**src/rtl/node_rr_scheduler.sv**
```systemverilog
// Round-robin front end that time-shares one start/ready computation node among
// NREQ requesters, with operand capture, per-requester completion pulses and a watchdog.
module node_rr_scheduler #(
  parameter int W       = 16,
  parameter int NREQ    = 4,
  parameter int TIMEOUT = 1024
) (
  input  logic              clk_i,
  input  logic              rst_i,
  input  logic [NREQ-1:0]   req_i,
  input  logic [NREQ*W-1:0] arg0_i,
  input  logic [NREQ*W-1:0] arg1_i,
  input  logic [NREQ*W-1:0] arg2_i,
  output logic [NREQ-1:0]   gnt_o,
  output logic [NREQ-1:0]   done_o,
  output logic [W-1:0]      res_o,
  output logic              err_o,
  output logic              busy_o,
  output logic              node_st_o,
  input  logic              node_rd_i,
  output logic [W-1:0]      node_in0_o,
  output logic [W-1:0]      node_in1_o,
  output logic [W-1:0]      node_in2_o,
  input  logic [W-1:0]      node_res_i
);

  localparam int PW = (NREQ > 1) ? $clog2(NREQ) : 1;
  localparam int TW = (TIMEOUT > 0) ? $clog2(TIMEOUT + 1) : 1;
  localparam logic [TW-1:0] TLAST = (TIMEOUT > 0) ? TW'(TIMEOUT - 1) : '0;

  typedef enum logic [1:0] {
    IDLE    = 2'd0,
    RUN     = 2'd1,
    RELEASE = 2'd2
  } state_t;

  state_t          state_q, state_d;
  logic [PW-1:0]   ptr_q, ptr_d;
  logic [NREQ-1:0] gnt_q, gnt_d;
  logic [NREQ-1:0] done_q, done_d;
  logic [W-1:0]    res_q, res_d;
  logic            err_q, err_d;
  logic            st_q, st_d;
  logic [W-1:0]    in0_q, in0_d;
  logic [W-1:0]    in1_q, in1_d;
  logic [W-1:0]    in2_q, in2_d;
  logic [TW-1:0]   timer_q, timer_d;

  logic [PW-1:0]   win;
  logic            win_vld;

  // Search starts just after the last winner so every requester gets its turn.
  always_comb begin
    win     = ptr_q;
    win_vld = 1'b0;
    for (int k = 1; k <= NREQ; k++) begin
      if (!win_vld && req_i[(int'(ptr_q) + k) % NREQ]) begin
        win_vld = 1'b1;
        win     = PW'((int'(ptr_q) + k) % NREQ);
      end
    end
  end

  always_comb begin
    state_d = state_q;
    ptr_d   = ptr_q;
    gnt_d   = gnt_q;
    done_d  = '0;
    res_d   = res_q;
    err_d   = err_q;
    st_d    = st_q;
    in0_d   = in0_q;
    in1_d   = in1_q;
    in2_d   = in2_q;
    timer_d = timer_q;
    case (state_q)
      IDLE: begin
        if (win_vld) begin
          ptr_d   = win;
          gnt_d   = NREQ'(1) << win;
          in0_d   = arg0_i[win*W +: W];
          in1_d   = arg1_i[win*W +: W];
          in2_d   = arg2_i[win*W +: W];
          st_d    = 1'b1;
          timer_d = '0;
          state_d = RUN;
        end
      end
      RUN: begin
        if (TIMEOUT != 0) timer_d = timer_q + 1'b1;
        // A ready node wins over a watchdog expiry in the same cycle.
        if (node_rd_i) begin
          res_d   = node_res_i;
          err_d   = 1'b0;
          done_d  = gnt_q;
          st_d    = 1'b0;
          state_d = RELEASE;
        end else if (TIMEOUT != 0 && timer_q == TLAST) begin
          res_d   = '0;
          err_d   = 1'b1;
          done_d  = gnt_q;
          st_d    = 1'b0;
          state_d = RELEASE;
        end
      end
      RELEASE: begin
        // Hold the grant until the node has dropped ready, so it is fully re-armed.
        if (!node_rd_i) begin
          gnt_d   = '0;
          state_d = IDLE;
        end
      end
      default: state_d = IDLE;
    endcase
  end

  always_ff @(posedge clk_i or posedge rst_i) begin
    if (rst_i) begin
      state_q <= IDLE;
      ptr_q   <= PW'(NREQ - 1);
      gnt_q   <= '0;
      done_q  <= '0;
      res_q   <= '0;
      err_q   <= 1'b0;
      st_q    <= 1'b0;
      in0_q   <= '0;
      in1_q   <= '0;
      in2_q   <= '0;
      timer_q <= '0;
    end else begin
      state_q <= state_d;
      ptr_q   <= ptr_d;
      gnt_q   <= gnt_d;
      done_q  <= done_d;
      res_q   <= res_d;
      err_q   <= err_d;
      st_q    <= st_d;
      in0_q   <= in0_d;
      in1_q   <= in1_d;
      in2_q   <= in2_d;
      timer_q <= timer_d;
    end
  end

  assign gnt_o      = gnt_q;
  assign done_o     = done_q;
  assign res_o      = res_q;
  assign err_o      = err_q;
  assign busy_o     = (state_q != IDLE);
  assign node_st_o  = st_q;
  assign node_in0_o = in0_q;
  assign node_in1_o = in1_q;
  assign node_in2_o = in2_q;

endmodule
```
**config.mk**
```make
export PLATFORM = ihp-sg13g2
export DESIGN_NAME = node_rr_scheduler
export DESIGN_NICKNAME = d
export VERILOG_FILES = /design/src/rtl/node_rr_scheduler.sv
export SDC_FILE = /design/constraint.sdc
export NUM_CORES = 1
export LEC_CHECK = 0
export CORE_AREA = 24 24 206 255
export DETAILED_ROUTE_END_ITERATION = 10
export DIE_AREA = 0 0 230 279
export DONT_BUFFER_PORTS = 1
export PLACE_DENSITY = 0.45
export SLEW_MARGIN = 40
export SYNTH_ARGS = -nofsm -noshare
export SYNTH_HDL_FRONTEND = slang
export SYNTH_SLANG_ARGS = --single-unit
```
**constraint.sdc**
```tcl
create_clock -name clk_i -period 2.34 [get_ports clk_i]
set_input_delay 0.234 -clock clk_i [delete_from_list [all_inputs] [get_ports clk_i]]
set_output_delay 0.234 -clock clk_i [all_outputs]
set_load 0.005 [all_outputs]
```
# Yosys cells after proc, flatten, opt, wreduce, memory -nomap -nowiden
# Cells that the tools add are included.
# classes
n_reduce_logical	21
n_mux	41
n_eq_ne	6
n_bitwise	4
shift	4
add_sub_neg	5
magnitude_cmp	4
# op_table
cell	count
$shiftx A64 B7 Y16	3
$mux W16	2
$pmux W11 S2	1
$mux W4	5
$mux W1	17
$lt A3 B4 Y1 const B	4
$mux W2	8
$add A11 B1 Y11 const B	1
$eq A11 B10 Y1 const B	1
$mux W11	1
$reduce_and A3 Y1	3
$bmux W1 S2	4
$pmux W4 S2	1
$reduce_bool A2 Y1	4
$reduce_or A2 Y1	4
$pmux W2 S3	1
$reduce_and A2 Y1	3
$add A2 B1 Y2 const B	2
$add A2 B2 Y2 const B	2
$and A1 B1 Y1 const A	4
$ne A2 B2 Y1 const B	2
$shl A1 B2 Y4 const A	1
$logic_and A1 B1 Y1	3
$logic_not A1 Y1	3
other kinds (5)	5
# word_totals
wordCells	96
register_bits	89
output_inout_bits	75

# Logic depth before layout (Yosys ltp)
# Gate-level depths: netlist of the first run.
# logic_depth
ltp_word	19
depth_mapped	9
mapped_depth_nobuf	5

# Least setup slack after synthesis of the first run
# Ideal clock, no wire load.
# synth_path
path_type	input-to-reg
startpoint	in req_i[1]
endpoint	reg in0_q[7], in the netlist node_in0_o[7]
setup_time_ns	0.129
t_arrival_ns	1.074
cell_stages	9
path_slack_ns	1.137
path_cell_list	buf_8 -> and2_1 -> buf_2 -> o21ai_1 -> buf_4 -> buf_4 -> and4_1 -> o21ai_1 -> a22oi_1
# synth_via
elab_chain_len	14
# synth_rtl
item	line_no	rtl
from (decl)	10	input logic [NREQ-1:0] req_i,
$bmux W1 S2	57	if (!win_vld && req_i[(int'(ptr_q) + k) % NREQ]) begin
$mux W1 (implied by the code) (2 in series)	57	
$mux W1	57	
$logic_not A1 Y1	57	
$logic_and A1 B1 Y1	57	
$mux W1	57	
$logic_not A1 Y1	57	
$logic_and A1 B1 Y1	57	
$mux W1	57	
$logic_not A1 Y1	57	
$logic_and A1 B1 Y1	57	
$mux W2 / $mux W1 (equally long branches)	57	
$shiftx A64 B7 Y16 / $reduce_and A2 Y1 (equally long branches)	-	
to (signal assigned)	138	in0_q <= in0_d;
to (decl)	44	logic [W-1:0] in0_q, in0_d;
# Parallel ways exist; a longest one is shown, timed or not. The select of a mux whose other input is x is not followed.
# A chain may end at the register's enable or synchronous reset.

# Final worst setup path of the first run
# layout_path
startpoint	reg ptr_q[0]
endpoint	reg in0_q[5], in the netlist node_in0_o[5]
# layout_via
elab_chain_len	15
# layout_rtl
item	line_no	rtl
from (decl)	38	logic [PW-1:0] ptr_q, ptr_d;
from (signal assigned)	120	ptr_q <= PW'(NREQ - 1);
from (signal assigned)	132	ptr_q <= ptr_d;
$add A2 B1 Y2	57, 59	
$bmux W1 S2	57	
$mux W1 (implied by the code) (2 in series)	57	
$mux W1	57	
$logic_not A1 Y1	57	
$logic_and A1 B1 Y1	57	
$mux W1	57	
$logic_not A1 Y1	57	
$logic_and A1 B1 Y1	57	
$mux W1	57	
$logic_not A1 Y1	57	
$logic_and A1 B1 Y1	57	
$mux W2 / $mux W1 (equally long branches)	57	
$shiftx A64 B7 Y16 / $reduce_and A2 Y1 (equally long branches)	-	
# Parallel ways exist; a longest one is shown, timed or not. The select of a mux whose other input is x is not followed.

==> results of run 1 <==
-- cell families (layout without fill, tap and decap cells) --
kind of cell	Yosys count	in the layout	synth area share (%)
compound gates	277	277	24.47
mux	16	16	2.364
flops	89	89	35.50
simple gates	298	298	23.95
buf+inv	171	228	13.71
-- flip-flops by register name, indices dropped and copies added, names as in the netlist --
| register | flops |
|---|---|
| timer_q | 11 |
| node_st_o | 1 |
| state_q | 2 |
| res_o | 16 |
| node_in1_o | 16 |
| node_in2_o | 16 |
| err_o | 1 |
| done_o | 4 |
| gnt_o | 4 |
| node_in0_o | 16 |
| ptr_q | 2 |
-- layout by cell type, fill, tap and decap left out, types with 22 or more instances in the layout --
cell / count
dfrbpq_1: 89
nor2b_1: 47
o21ai_1: 128
nand3_1: 91
a221oi_1: 48
a22oi_1: 68
and4_1: 37
nor2_1: 22
buf_1: 129
inv_1: 80
and2_1: 43
-- final timing paths --
path	to	slack [ps]	cells past startpoint
hold / removal	res_o[0]$_DFFE_PP0P_	60	2
hold reg to reg	timer_q[10]$_DFFE_PP0P_	290	2
setup / recovery	node_in0_o[5]$_DFFE_PP0P_	560	9
max in group asynchronous	node_in1_o[0]$_DFFE_PP0P_	1450	3
setup reg to reg	node_in0_o[5]$_DFFE_PP0P_	560	9
min in group asynchronous	res_o[7]$_DFFE_PP0P_	280	1
-- metrics by stage --
step	utilization [%]	instances
5_1_grt	30.88	908
2_1_floorplan	-	851
3_5_place_dp	28.97	884
4_1_cts	30.88	908
3_3_place_gp	28.97	884
6_report	30.88	908
-- cell usage after synthesis, types with 3 or more instances --
cell type  number
and4_1         37
nand3_1        91
a21oi_1         7
a22oi_1        68
nand2_1        14
buf_16          3
nor2_1         22
buf_1          33
nand2b_1        7
a21o_1         17
buf_8          18
a221oi_1       48
nor2_2         10
nor2b_1        47
buf_4          16
mux2_1         16
and3_1         11
a21oi_2         9
inv_1          73
o21ai_1       128
buf_2          28
dfrbpq_1       89
and2_1         43
nor3_1          6
-- cell type report --
| cell class | instances | area (um2) |
|---|---|---|
| Sequential cell | 89 | 4360 |
| Clock inverter | 7 | 38.10 |
| Clock buffer | 17 | 749.3 |
| Fill cell | 2837 | 28520 |
| Multi-Input combinational cell | 591 | 6240 |
| Inverter | 73 | 397.4 |
| Timing Repair Buffer | 131 | 954.4 |
-- layer usage --
metal   up-vias  global-route usage, %
Metal5        -                      0
Metal3      185                  13.59
Metal1     3251                      -
Metal4        4                0.06135
Metal2     3099                  19.19
-- worst reg2reg max path: cells and delay by family (launching register included) --
family          cells  stage delay, ps
compound gates      2             180
buf+inv             4             790
flops               1             220
simple gates        3             450
-- power by group through the flow --
stage | Sequential, W | Combinational [W] | Clock [W]
6_report | 0.00337 | 0.00274 | 0.00158
5_1_grt | 0.00344 | 0.00311 | 0.00168
4_1_cts | 0.00339 | 0.00277 | 0.00162
3_5_place_dp | 0.00340 | 0.00277 | 0
3_3_place_gp | 0.00342 | 0.00274 | 0
2_1_floorplan | 0.00318 | 0.00240 | 0
==> metrics.md, run 1 <==
| Metric | Value |
|---|---|
| Status | finished, violations left |
| Violated checks | max-fanout violations |
| Post-synthesis cell area | 12280 um2 |
| Worst-margin pin slew | 578.0 ps |
| Post-synth top flop | dfrbpq_1 |
| Critical path origin | ptr_q[0]$_DFFE_PP1P_ |
| Post-DP HPWL | 32770 um |
| Setup violators final | 0 |
| CP bufs+invs | 4 |
| Final Wtd Congestion | 0.6015 |
| Post-cts repair resize count | 0 |
| ANT cells | 0 |
| Largest net degree at the start of global routing | 17 |
| Die width | 230 um |
| Setup TNS | 0 ps |
| Clock Latency Late Sink | 300 ps |
| Initial Util | 29.77% |
| Critical R2R Launch | ptr_q[0]$_DFFE_PP1P_ |
| Post-synthesis sequential area ratio | 35.50% |
| Synth cell types | 31 |
| Gr usage total | 8.077% |
| Most common cell on crit path | buf_1 |
| Placement Cell Area | 11950 um2 |
| Row count | 60 |
| Final Cycle Share | 76.16% |
| Lkg Pwr | 1826 nW |
| Max-fanout violation count | 1 |
| Root Driver | buf_8 |
| DRT iter0 DRCs | 398 |
| Synthesis Warnings | 1 |
| Worst slew margin | 76.95% |
| # IOs | 290 |
| Slew Viols, Final | 0 |
| Die height | 279 um |
| Top cell type's share of synthesized area | 35.50% |
| RSZ-0062 raised after global routing | no |
| Worst path top cell family by delay | buffers and inverters |
| Post-route cell area | 12740 um2 |
| Sw Share | 34.44% |
| Wire per inst | 43.77 um |
| Max-Cap Viols | 0 |
| First-pass GRT wire length | 55570 um |
| Clock slew at reported path FFs | 30 ps |
| Post-place setup slack | 510.7 ps |
| Syn avg cell area | 14.43 um2 |
| Crit path launch type | flip-flop |
| Tapcells | 0 |
| Core area | 41260 um2 |
| Area Overhead vs Synth | 3.708% |
| Worst setup margin | 558.0 ps |
| Hold Vio Cnt, Final | 0 |
| Total Power | 0.007685 W |
| H-tree Lvls | 4 |
| Number of global-route vias before repair | 6571 |
| Hold-fix buffers at CTS | 0 |
| Port bufs | 0 |
| DR vias/cell | 7.202 |
| Clk pwr share | 20.6% |
| Internal Power | 0.005036 W |
| Worst Path Max Fanout | 8 |
| Clk_skew | 6.877 ps |
| Uppermost layer routed | Metal5 |
| WS Path Type | reg2reg |
| Worst path cell trace | nor2_1 > buf_1 > buf_1 > buf_1 > buf_1 > nand3_1 > nand3_1 > o21ai_1 > a22oi_1 |
| Number of remaining DRC errors | 0 |
| Metal4 WL | 1310 um |
| CP peak stage delay | 260 ps |
| Syn Inst Count | 851 |
| Crit. End Element | flip-flop |
| Post-route ant nets | 0 |
| Synth area leader | dfrbpq_1 |
| Max Buffers Root-to-Sink | 2 |
| Initial DRT Pass Iterations | 5 |
| Vias | 6539 |
| Die area | 64170 um2 |
| Syn_nets | 1066 |
| Post-Route WL | 39740 um |
| Critical path data arrival time | 1940 ps |
| Synth area leaders | dfrbpq_1 (36%), o21ai_1 (9.5%), nand3_1 (6.7%), a22oi_1 (6.0%), a221oi_1 (5.7%) |
| Peak VDD IR | 14980 uV |
| CTS tree | built |
| Metal2 wire length | 19360 um |
| Metal3 wire len | 19050 um |
| Sequential share of power | 43.8% |
| Comb power frac | 35.6% |
| Hold path start | node_res_i[0] |
| Register bit total from synthesis | 89 |
| Psw | 0.002646 W |
| Hold WC Path Type | in2reg |
| Hold WS | 64.17 ps |
| Initial antenna violation count | 0 |
| CTS Buf Count | 17 |
| Pwr dens | 603.2 nW/um2 |
| Clock period minus worst slack | 1782 ps |
| Critical-path top delay cell | nor2_1 |
| Gr ovfl total | 0 |
| CTS Sinks | 89 |
| Max Freq | 561.2 MHz |
| Post-layout nets | 1118 |
| Fraction of layout cells with a size suffix above 1 | 4.405% |
| Worst Path Required | 2500 ps |
| Setup repair bufs after CTS | 0 |
Power figures use the tool's default switching activity.
==> run 2: changes to the inputs <==
--- a/config.mk
+++ b/config.mk
@@ -5,11 +5,12 @@
 export SDC_FILE = /design/constraint.sdc
 export NUM_CORES = 1
 export LEC_CHECK = 0
-export CORE_AREA = 24 24 206 255
+export ABC_AREA = 1
+export CORE_AREA = 24 24 189 232
 export DETAILED_ROUTE_END_ITERATION = 10
-export DIE_AREA = 0 0 230 279
+export DIE_AREA = 0 0 213 256
 export DONT_BUFFER_PORTS = 1
-export PLACE_DENSITY = 0.45
+export PLACE_DENSITY = 0.46
 export SLEW_MARGIN = 40
 export SYNTH_ARGS = -nofsm -noshare
 export SYNTH_HDL_FRONTEND = slang
==> constraint.sdc (replaced) <==
create_clock -name clk_i -period 1.8 [get_ports clk_i]
set_input_delay 0.18 -clock clk_i [delete_from_list [all_inputs] [get_ports clk_i]]
set_output_delay 0.18 -clock clk_i [all_outputs]
set_load 0.005 [all_outputs]
==> metrics.md, run 2 <==
| Metric | Value |
|---|---|
| Synthesis Warnings | 1 (unchanged) |
| Die area | 54530 um2 (-15%) |
| Final Cycle Share | 92.70% (+17 points) |
| Hold Path End | state_q[1]$_DFFE_PP0P_ |
| CP peak stage delay | 210 ps (-50 ps) |
| Worst Path Max Fanout | 8 (unchanged) |
| CTS Sinks | 89 (unchanged) |
| Worst path top cell family by delay | simple AND/OR/NAND/NOR gates |
| Max-fanout violation count | 1 (unchanged) |
| Syn avg cell area | 13.75 um2 (-4.7%) |
| Crit. End Element | flip-flop |
| Post-synthesis sequential area ratio | 43.74% (+8.2 points) |
| Hold path depth | 2 (unchanged) |
| Final Wtd Congestion | 0.6261 (+4.1%) |
| Wire per inst | 37.21 um (-15%) |
| Synth cell types | 26 (-16%) |
| Area Overhead vs Synth | 16.04% |
| Critical R2R Launch | ptr_q[0]$_DFFE_PP1P_ |
| Violated checks | max-fanout violations |
| Top cell type's share of synthesized area | 43.74% (+8.2 points) |
| Clock period minus worst slack | 1669 ps (-113.4 ps) |
| Largest net degree at the start of global routing | 17 (unchanged) |
| R2r worst-path depth | 15 (+6) |
| Critical path origin | ptr_q[0]$_DFFE_PP1P_ |
| Reg2reg setup slack | 130 ps (-430 ps) |
| Synth cell count leaders | nand3_1 (151), nor2b_1 (121), nand2_1 (94) |
| Most common cell in the netlist | nand3_1 |
| Worst Path Required | 1980 ps (-520 ps) |
| CP bufs+invs | 5 (+1) |
| Worst slew margin | 89.95% (+13 points) |
| Vias | 5150 (-21%) |
| Post-layout nets | 1039 (-7.1%) |
| Core area | 33610 um2 (-19%) |
| Setup TNS | 0 ps (unchanged) |
| Register bit total from synthesis | 89 (unchanged) |
| Root Driver | buf_8 |
| H-tree Lvls | 4 (unchanged) |
| Clock Latency Late Sink | 300 ps (about the same) |
| Number of remaining DRC errors | 0 (unchanged) |
| Clk_skew | 5.185 ps (-1.692 ps) |
| Die width | 213 um (-7.4%) |
| Setup violators final | 0 (unchanged) |
| Max Freq | 599.3 MHz (+6.8%) |
| Initial Util | 29.66% (-0.11 points) |
| CTS Buf Count | 17 (unchanged) |
| First-pass GRT wire length | 43390 um (-22%) |
| Gr usage total | 7.405% (-0.67 points) |
| Number of stages on the worst setup path | 15 (+6) |
| Slew Viols, Final | 0 (unchanged) |
| Row count | 54 (-10%) |
| Fraction of layout cells with a size suffix above 1 | 10.37% (+6.0 points) |
| Post-DP HPWL | 26090 um (-20%) |
| Hold path start | node_rd_i |
| Commonest cells after routing, fill and taps aside | nand3_1 (151), nor2b_1 (120), nand2_1 (92) |
| Number of global-route vias before repair | 5276 (-20%) |
| CTS tree | built |
| R2R Path End | node_in2_o[9]$_DFFE_PP0P_ |
| Port bufs | 0 (unchanged) |
| Gr ovfl total | 0 (unchanged) |
| Worst path cell trace | buf_2 > xor2_1 > nand2_1 > nand2_2 > inv_1 > nand2_1 > nand2b_1 > nor2b_2 > buf_8 > buf_2 > buf_2 > nand3_1 > nand3_1 > nor2b_1 > nor2b_1 |
| Hold WC Path Type | in2reg |
| Syn_nets | 940 (-12%) |
| Most common cell after layout, fill and taps aside | nand3_1 |
| Synth area leader | dfrbpq_1 |
| Critical-path top delay cell | dfrbpq_1 |
| Max-Cap Viols | 0 (unchanged) |
| Post-route ant nets | 0 (unchanged) |
| Tapcells | 0 (unchanged) |
| Critical path data arrival time | 1850 ps (-90 ps) |
| Clock slew at reported path FFs | 30 ps (about the same) |
| ANT cells | 0 (unchanged) |
| Die height | 256 um (-8.2%) |
| DR vias/cell | 6.212 (-14%) |
| Initial DRT Pass Iterations | 4 (-1) |
| Post-synthesis cell area | 9968 um2 (-19%) |
| Hold Vio Cnt, Final | 0 (unchanged) |
| DRT iter0 DRCs | 291 (-27%) |
| Post-synth top flop | dfrbpq_1 |
| Status | finished, violations left |
| Syn Inst Count | 725 (-15%) |
| Most common cell on crit path | buf_2 |
| RSZ-0062 raised after global routing | yes |
| Crit path launch type | flip-flop |
| Synth area leaders | dfrbpq_1 (44%), nand3_1 (14%), nor2b_1 (11%), nand2_1 (6.8%), nand2b_1 (4.5%) |
| Post-Route WL | 30850 um (-22%) |
| Initial antenna violation count | 0 (unchanged) |
| WS Path Type | reg2reg |
| # IOs | 290 (unchanged) |
| Worst-margin pin slew | 252.0 ps (-326.0 ps) |
| Max Buffers Root-to-Sink | 2 (unchanged) |
-- run 2: changes by cell type after synthesis, sizes merged, moves of 37 or more --
| cell | change |
|---|---|
| nand2 | +84 |
| and4 | -37 |
| o21ai | -103 |
| a22oi | -67 |
| a221oi | -48 |
| buf | -47 |
| nand3 | +60 |
| nor2b | +75 |
| and2 | -42 |
| nand2b | +42 |
-- run 2: layout make-up --
class	instances	area, um2
fill	2234	22040
multi-input combinational	545	4794
sequential	89	4360
clock buffer	17	749.3
clock inverter	7	38.10
timing repair buffer	131	1395
inverter	40	230.4
-- run 2: worst register-to-register path: stages, from the launching register on --
cell,delay [ps]
dfrbpq_1,210
buf_2,120
xor2_1,150
nand2_1,90
nand2_2,50
inv_1,50
nand2_1,40
nand2b_1,70
nor2b_2,110
buf_8,90
buf_2,120
buf_2,120
nand3_1,50
nand3_1,150
nor2b_1,90
nor2b_1,40
-- run 2: routing by layer --
| layer | part of all wire, % | vias up | track usage, % | routed length, um |
|---|---|---|---|---|
| Metal3 | 47 | 141 | 12.22 | 14440 |
| Metal1 | - | 2632 | - | - |
| Metal4 | 2.1 | 0 | 0.1125 | 652 |
| Metal2 | 51 | 2377 | 17.86 | 15750 |
| Metal5 | 0 | - | 0 | 0 |
-- run 2: worst max path at each step --
stage and to:
2_1_floorplan node_in2_o[15]$_DFFE_PP0P_, 3_3_place_gp node_in2_o[6]$_DFFE_PP0P_, 3_5_place_dp node_in0_o[0]$_DFFE_PP0P_, 4_1_cts node_in2_o[9]$_DFFE_PP0P_
5_1_grt node_in2_o[9]$_DFFE_PP0P_, 6_report node_in2_o[9]$_DFFE_PP0P_
-- run 2: cell families (layout without fill, tap and decap cells) --
| family | after synthesis | count (layout) | share of synthesized area, % |
|---|---|---|---|
| xor+xnor | 4 | 4 | 0.5825 |
| flops | 89 | 89 | 43.74 |
| buf+inv | 91 | 195 | 8.318 |
| simple gates | 468 | 468 | 40.55 |
| compound gates | 73 | 73 | 6.807 |
-- run 2: per-stage QoR --
step,setup WS [ps],cell area (um2),cells,hold WS (ps),util (%)
after floorplan,453.1,9970,725,261.1,-
after global placement,21.43,10270,774,268.5,30.57
after detailed placement,-27.51,10270,774,272.0,30.57
after CTS,1.295,11350,817,1.136,33.79
after global routing,-59.99,11570,829,6.970,34.42
final,131.3,11570,829,18.82,34.42
-- run 2: repair_timing --
action                                 4_1_cts  5_1_grt
pin swaps                                    1        6
endpoints found under the hold margin       17        0
gates resized for setup                      0       24
hold buffers                                17        0
setup endpoints to repair                   16       52
setup buffers                                2       12
Power of run 2 is not shown: default switching activity piles up to over one toggle a cycle in this logic, so the estimate is an artifact.
==> run 3: changes to the inputs <==
--- a/config.mk
+++ b/config.mk
@@ -10,6 +10,7 @@
 export DETAILED_ROUTE_END_ITERATION = 10
 export DIE_AREA = 0 0 213 256
 export DONT_BUFFER_PORTS = 1
+export GPL_ROUTABILITY_DRIVEN = 0
 export PLACE_DENSITY = 0.46
 export SLEW_MARGIN = 40
 export SYNTH_ARGS = -nofsm -noshare
==> constraint.sdc (replaced) <==
create_clock -name clk_i -period 2 [get_ports clk_i]
set_input_delay 0.2 -clock clk_i [delete_from_list [all_inputs] [get_ports clk_i]]
set_output_delay 0.2 -clock clk_i [all_outputs]
set_load 0.005 [all_outputs]
==> metrics.md, run 3 (same netlist as run 2, synthesis figures left out) <==
| Metric | Value |
|---|---|
| CP peak stage delay | 240 ps (+30 ps) |
| Fraction of layout cells with a size suffix above 1 | 7.005% (-3.4 points) |
| Initial antenna violation count | 0 (unchanged) |
| Critical R2R Launch | ptr_q[0]$_DFFE_PP1P_ |
| Max Buffers Root-to-Sink | 2 (unchanged) |
| Root Driver | buf_8 |
| Worst path top cell family by delay | simple AND/OR/NAND/NOR gates |
| CTS Sinks | 89 (unchanged) |
| Status | finished, violations left |
| Most common cell after layout, fill and taps aside | nand3_1 |
| CTS Buf Count | 17 (unchanged) |
| Hold WC Path Type | in2reg |
| DR vias/cell | 6.399 (+3.0%) |
| Crit path launch type | flip-flop |
| ANT cells | 0 (unchanged) |
| Max-Cap Viols | 0 (unchanged) |
| Number of remaining DRC errors | 0 (unchanged) |
| Largest net degree at the start of global routing | 17 (unchanged) |
| Hold path depth | 2 (unchanged) |
| DRT iter0 DRCs | 274 (-5.8%) |
| WS Path Type | reg2reg |
| Hold Vio Cnt, Final | 0 (unchanged) |
| Post-route ant nets | 0 (unchanged) |
| Hold path start | node_rd_i |
| Final Cycle Share | 91.90% (-0.80 points) |
| Die area | 54530 um2 (unchanged) |
| Worst path cell trace | inv_4 > nand2_1 > nand2_2 > nand2_1 > nand2_2 > inv_1 > nand2_1 > nand2b_1 > nor2b_1 > buf_8 > buf_1 > buf_8 > buf_2 > buf_1 > nand3_1 > nand3_1 > nor2b_1 > nor2b_1 |
| Setup TNS | 0 ps (unchanged) |
| Vias | 5298 (+2.9%) |
| Worst-margin pin slew | 308.0 ps (+55.96 ps) |
| CP bufs+invs | 7 (+2) |
| Core area | 33610 um2 (unchanged) |
| Max Freq | 544.1 MHz (-9.2%) |
| Die width | 213 um (unchanged) |
| Gr ovfl total | 0 (unchanged) |
| Crit. End Element | flip-flop |
| Clock Latency Late Sink | 300 ps (about the same) |
| Initial DRT Pass Iterations | 4 (unchanged) |
| RSZ-0062 raised after global routing | no |
| Tapcells | 0 (unchanged) |
| Max-fanout violation count | 1 (unchanged) |
| Clock period minus worst slack | 1838 ps (+169.4 ps) |
| Critical path data arrival time | 2020 ps (+170 ps) |
| Worst slew margin | 87.72% (-2.2 points) |
| Metal3 wire len | 15030 um (+4.0%) |
| Worst Path Required | 2180 ps (+200 ps) |
| Slew Viols, Final | 0 (unchanged) |
| Worst Path Max Fanout | 8 (unchanged) |
| Critical-path top delay cell | dfrbpq_2 |
| Metal4 WL | 935 um (+43%) |
| Setup violators final | 0 (unchanged) |
| CTS tree | built |
| Commonest cells after routing, fill and taps aside | nand3_1 (151), nor2b_1 (121), nand2_1 (94) |
| Post-Route WL | 31320 um (+1.5%) |
| Wire per inst | 37.83 um (+1.7%) |
| Row count | 54 (unchanged) |
| H-tree Lvls | 4 (unchanged) |
| Violated checks | max-fanout violations |
| Reg2reg setup slack | 160 ps (+30 ps) |
| First-pass GRT wire length | 44010 um (+1.4%) |
| Clock slew at reported path FFs | 30 ps (about the same) |
| Initial Util | 29.66% (unchanged) |
| Metal2 wire length | 15350 um (-2.6%) |
| Port bufs | 0 (unchanged) |
| R2r worst-path depth | 18 (+3) |
| R2R Path End | node_in2_o[7]$_DFFE_PP0P_ |
| Post-layout nets | 1038 (-0.096%) |
| Hold Path End | state_q[0]$_DFFE_PP0P_ |
| Gr usage total | 7.548% (+0.14 points) |
| Number of global-route vias before repair | 5335 (+1.1%) |
| Uppermost layer routed | Metal5 |
| # IOs | 290 (unchanged) |
| Post-DP HPWL | 26690 um (+2.3%) |
| Clk_skew | 12.58 ps (+7.392 ps) |
| Die height | 256 um (unchanged) |
| Area Overhead vs Synth | 14.89% |
-- run 3: cell count changes in the layout (fill, tap and decap cells not counted) --
| cell | previous run | this run |
|---|---|---|
| buf_2 | 32 | 13 |
| nand2_1 | 92 | 94 |
| nand2_2 | 6 | 4 |
| nor2b_1 | 120 | 121 |
| dfrbpq_1 | 89 | 88 |
| inv_1 | 44 | 45 |
| buf_1 | 65 | 88 |
| nor2b_2 | 2 | 1 |
| buf_4 | 5 | 2 |
| buf_8 | 13 | 10 |
| inv_2 | 1 | 0 |
| dlygate4sd3_1 | 17 | 18 |
| dfrbpq_2 | 0 | 1 |
-- run 3: layout make-up --
type	instances	area [um2]
fill	2219	22150
multi-input combinational	545	4783
sequential	89	4362
timing repair buffer	130	1292
clock buffer	17	749.3
inverter	40	228.6
clock inverter	7	38.10
-- run 3: per-layer routing --
metal,global-route usage [%],up-vias
Metal4,0.2812,2
Metal2,17.62,2486
Metal3,12.78,183
Metal5,0,-
Metal1,-,2627
-- run 3: per-stage QoR --
stage	std cells	util (%)	hold WS, ps	worst slack (ps)	area, um2
after floorplan	725	-	263.8	54.01	9968
after global placement	778	30.67	274.2	203.8	10310
after detailed placement	779	30.69	288.7	93.69	10310
after CTS	820	33.86	8.296	103.2	11380
after global routing	828	34.08	29.48	15.74	11450
final	828	34.08	81.07	161.9	11450
-- run 3: worst reg2reg max path, stage delays in order, from the launching register on --
cell,delay (ps)
dfrbpq_2,240
inv_4,60
nand2_1,50
nand2_2,80
nand2_1,70
nand2_2,70
inv_1,60
nand2_1,60
nand2b_1,50
nor2b_1,130
buf_8,110
buf_1,100
buf_8,110
buf_2,90
buf_1,160
nand3_1,140
nand3_1,70
nor2b_1,40
nor2b_1,40
-- run 3: what timing repair did --
| item | in CTS | in global routing |
|---|---|---|
| endpoints found under the hold margin | 17 | 1 |
| setup buffers | 0 | 7 |
| gates resized for setup | 0 | 2 |
| endpoints found under the setup margin | 0 | 43 |
| hold buffers | 17 | 1 |
-- run 3: worst max path at each step --
stage | to | startpoint | depth (start not counted) | slack (ps)
3_3_place_gp | node_in1_o[4]$_DFFE_PP0P_ | ptr_q[0]$_DFFE_PP1P_ | 15 | 200
3_5_place_dp | node_in1_o[4]$_DFFE_PP0P_ | ptr_q[0]$_DFFE_PP1P_ | 12 | 90
6_report | node_in2_o[7]$_DFFE_PP0P_ | ptr_q[0]$_DFFE_PP1P_ | 18 | 160
5_1_grt | node_in2_o[9]$_DFFE_PP0P_ | ptr_q[0]$_DFFE_PP1P_ | 18 | 20
2_1_floorplan | done_o[0]$_DFF_PP0_ | rst_i | 1 | 50
4_1_cts | node_in1_o[4]$_DFFE_PP0P_ | ptr_q[0]$_DFFE_PP1P_ | 12 | 100
Power of run 3 is left out for the same reason.
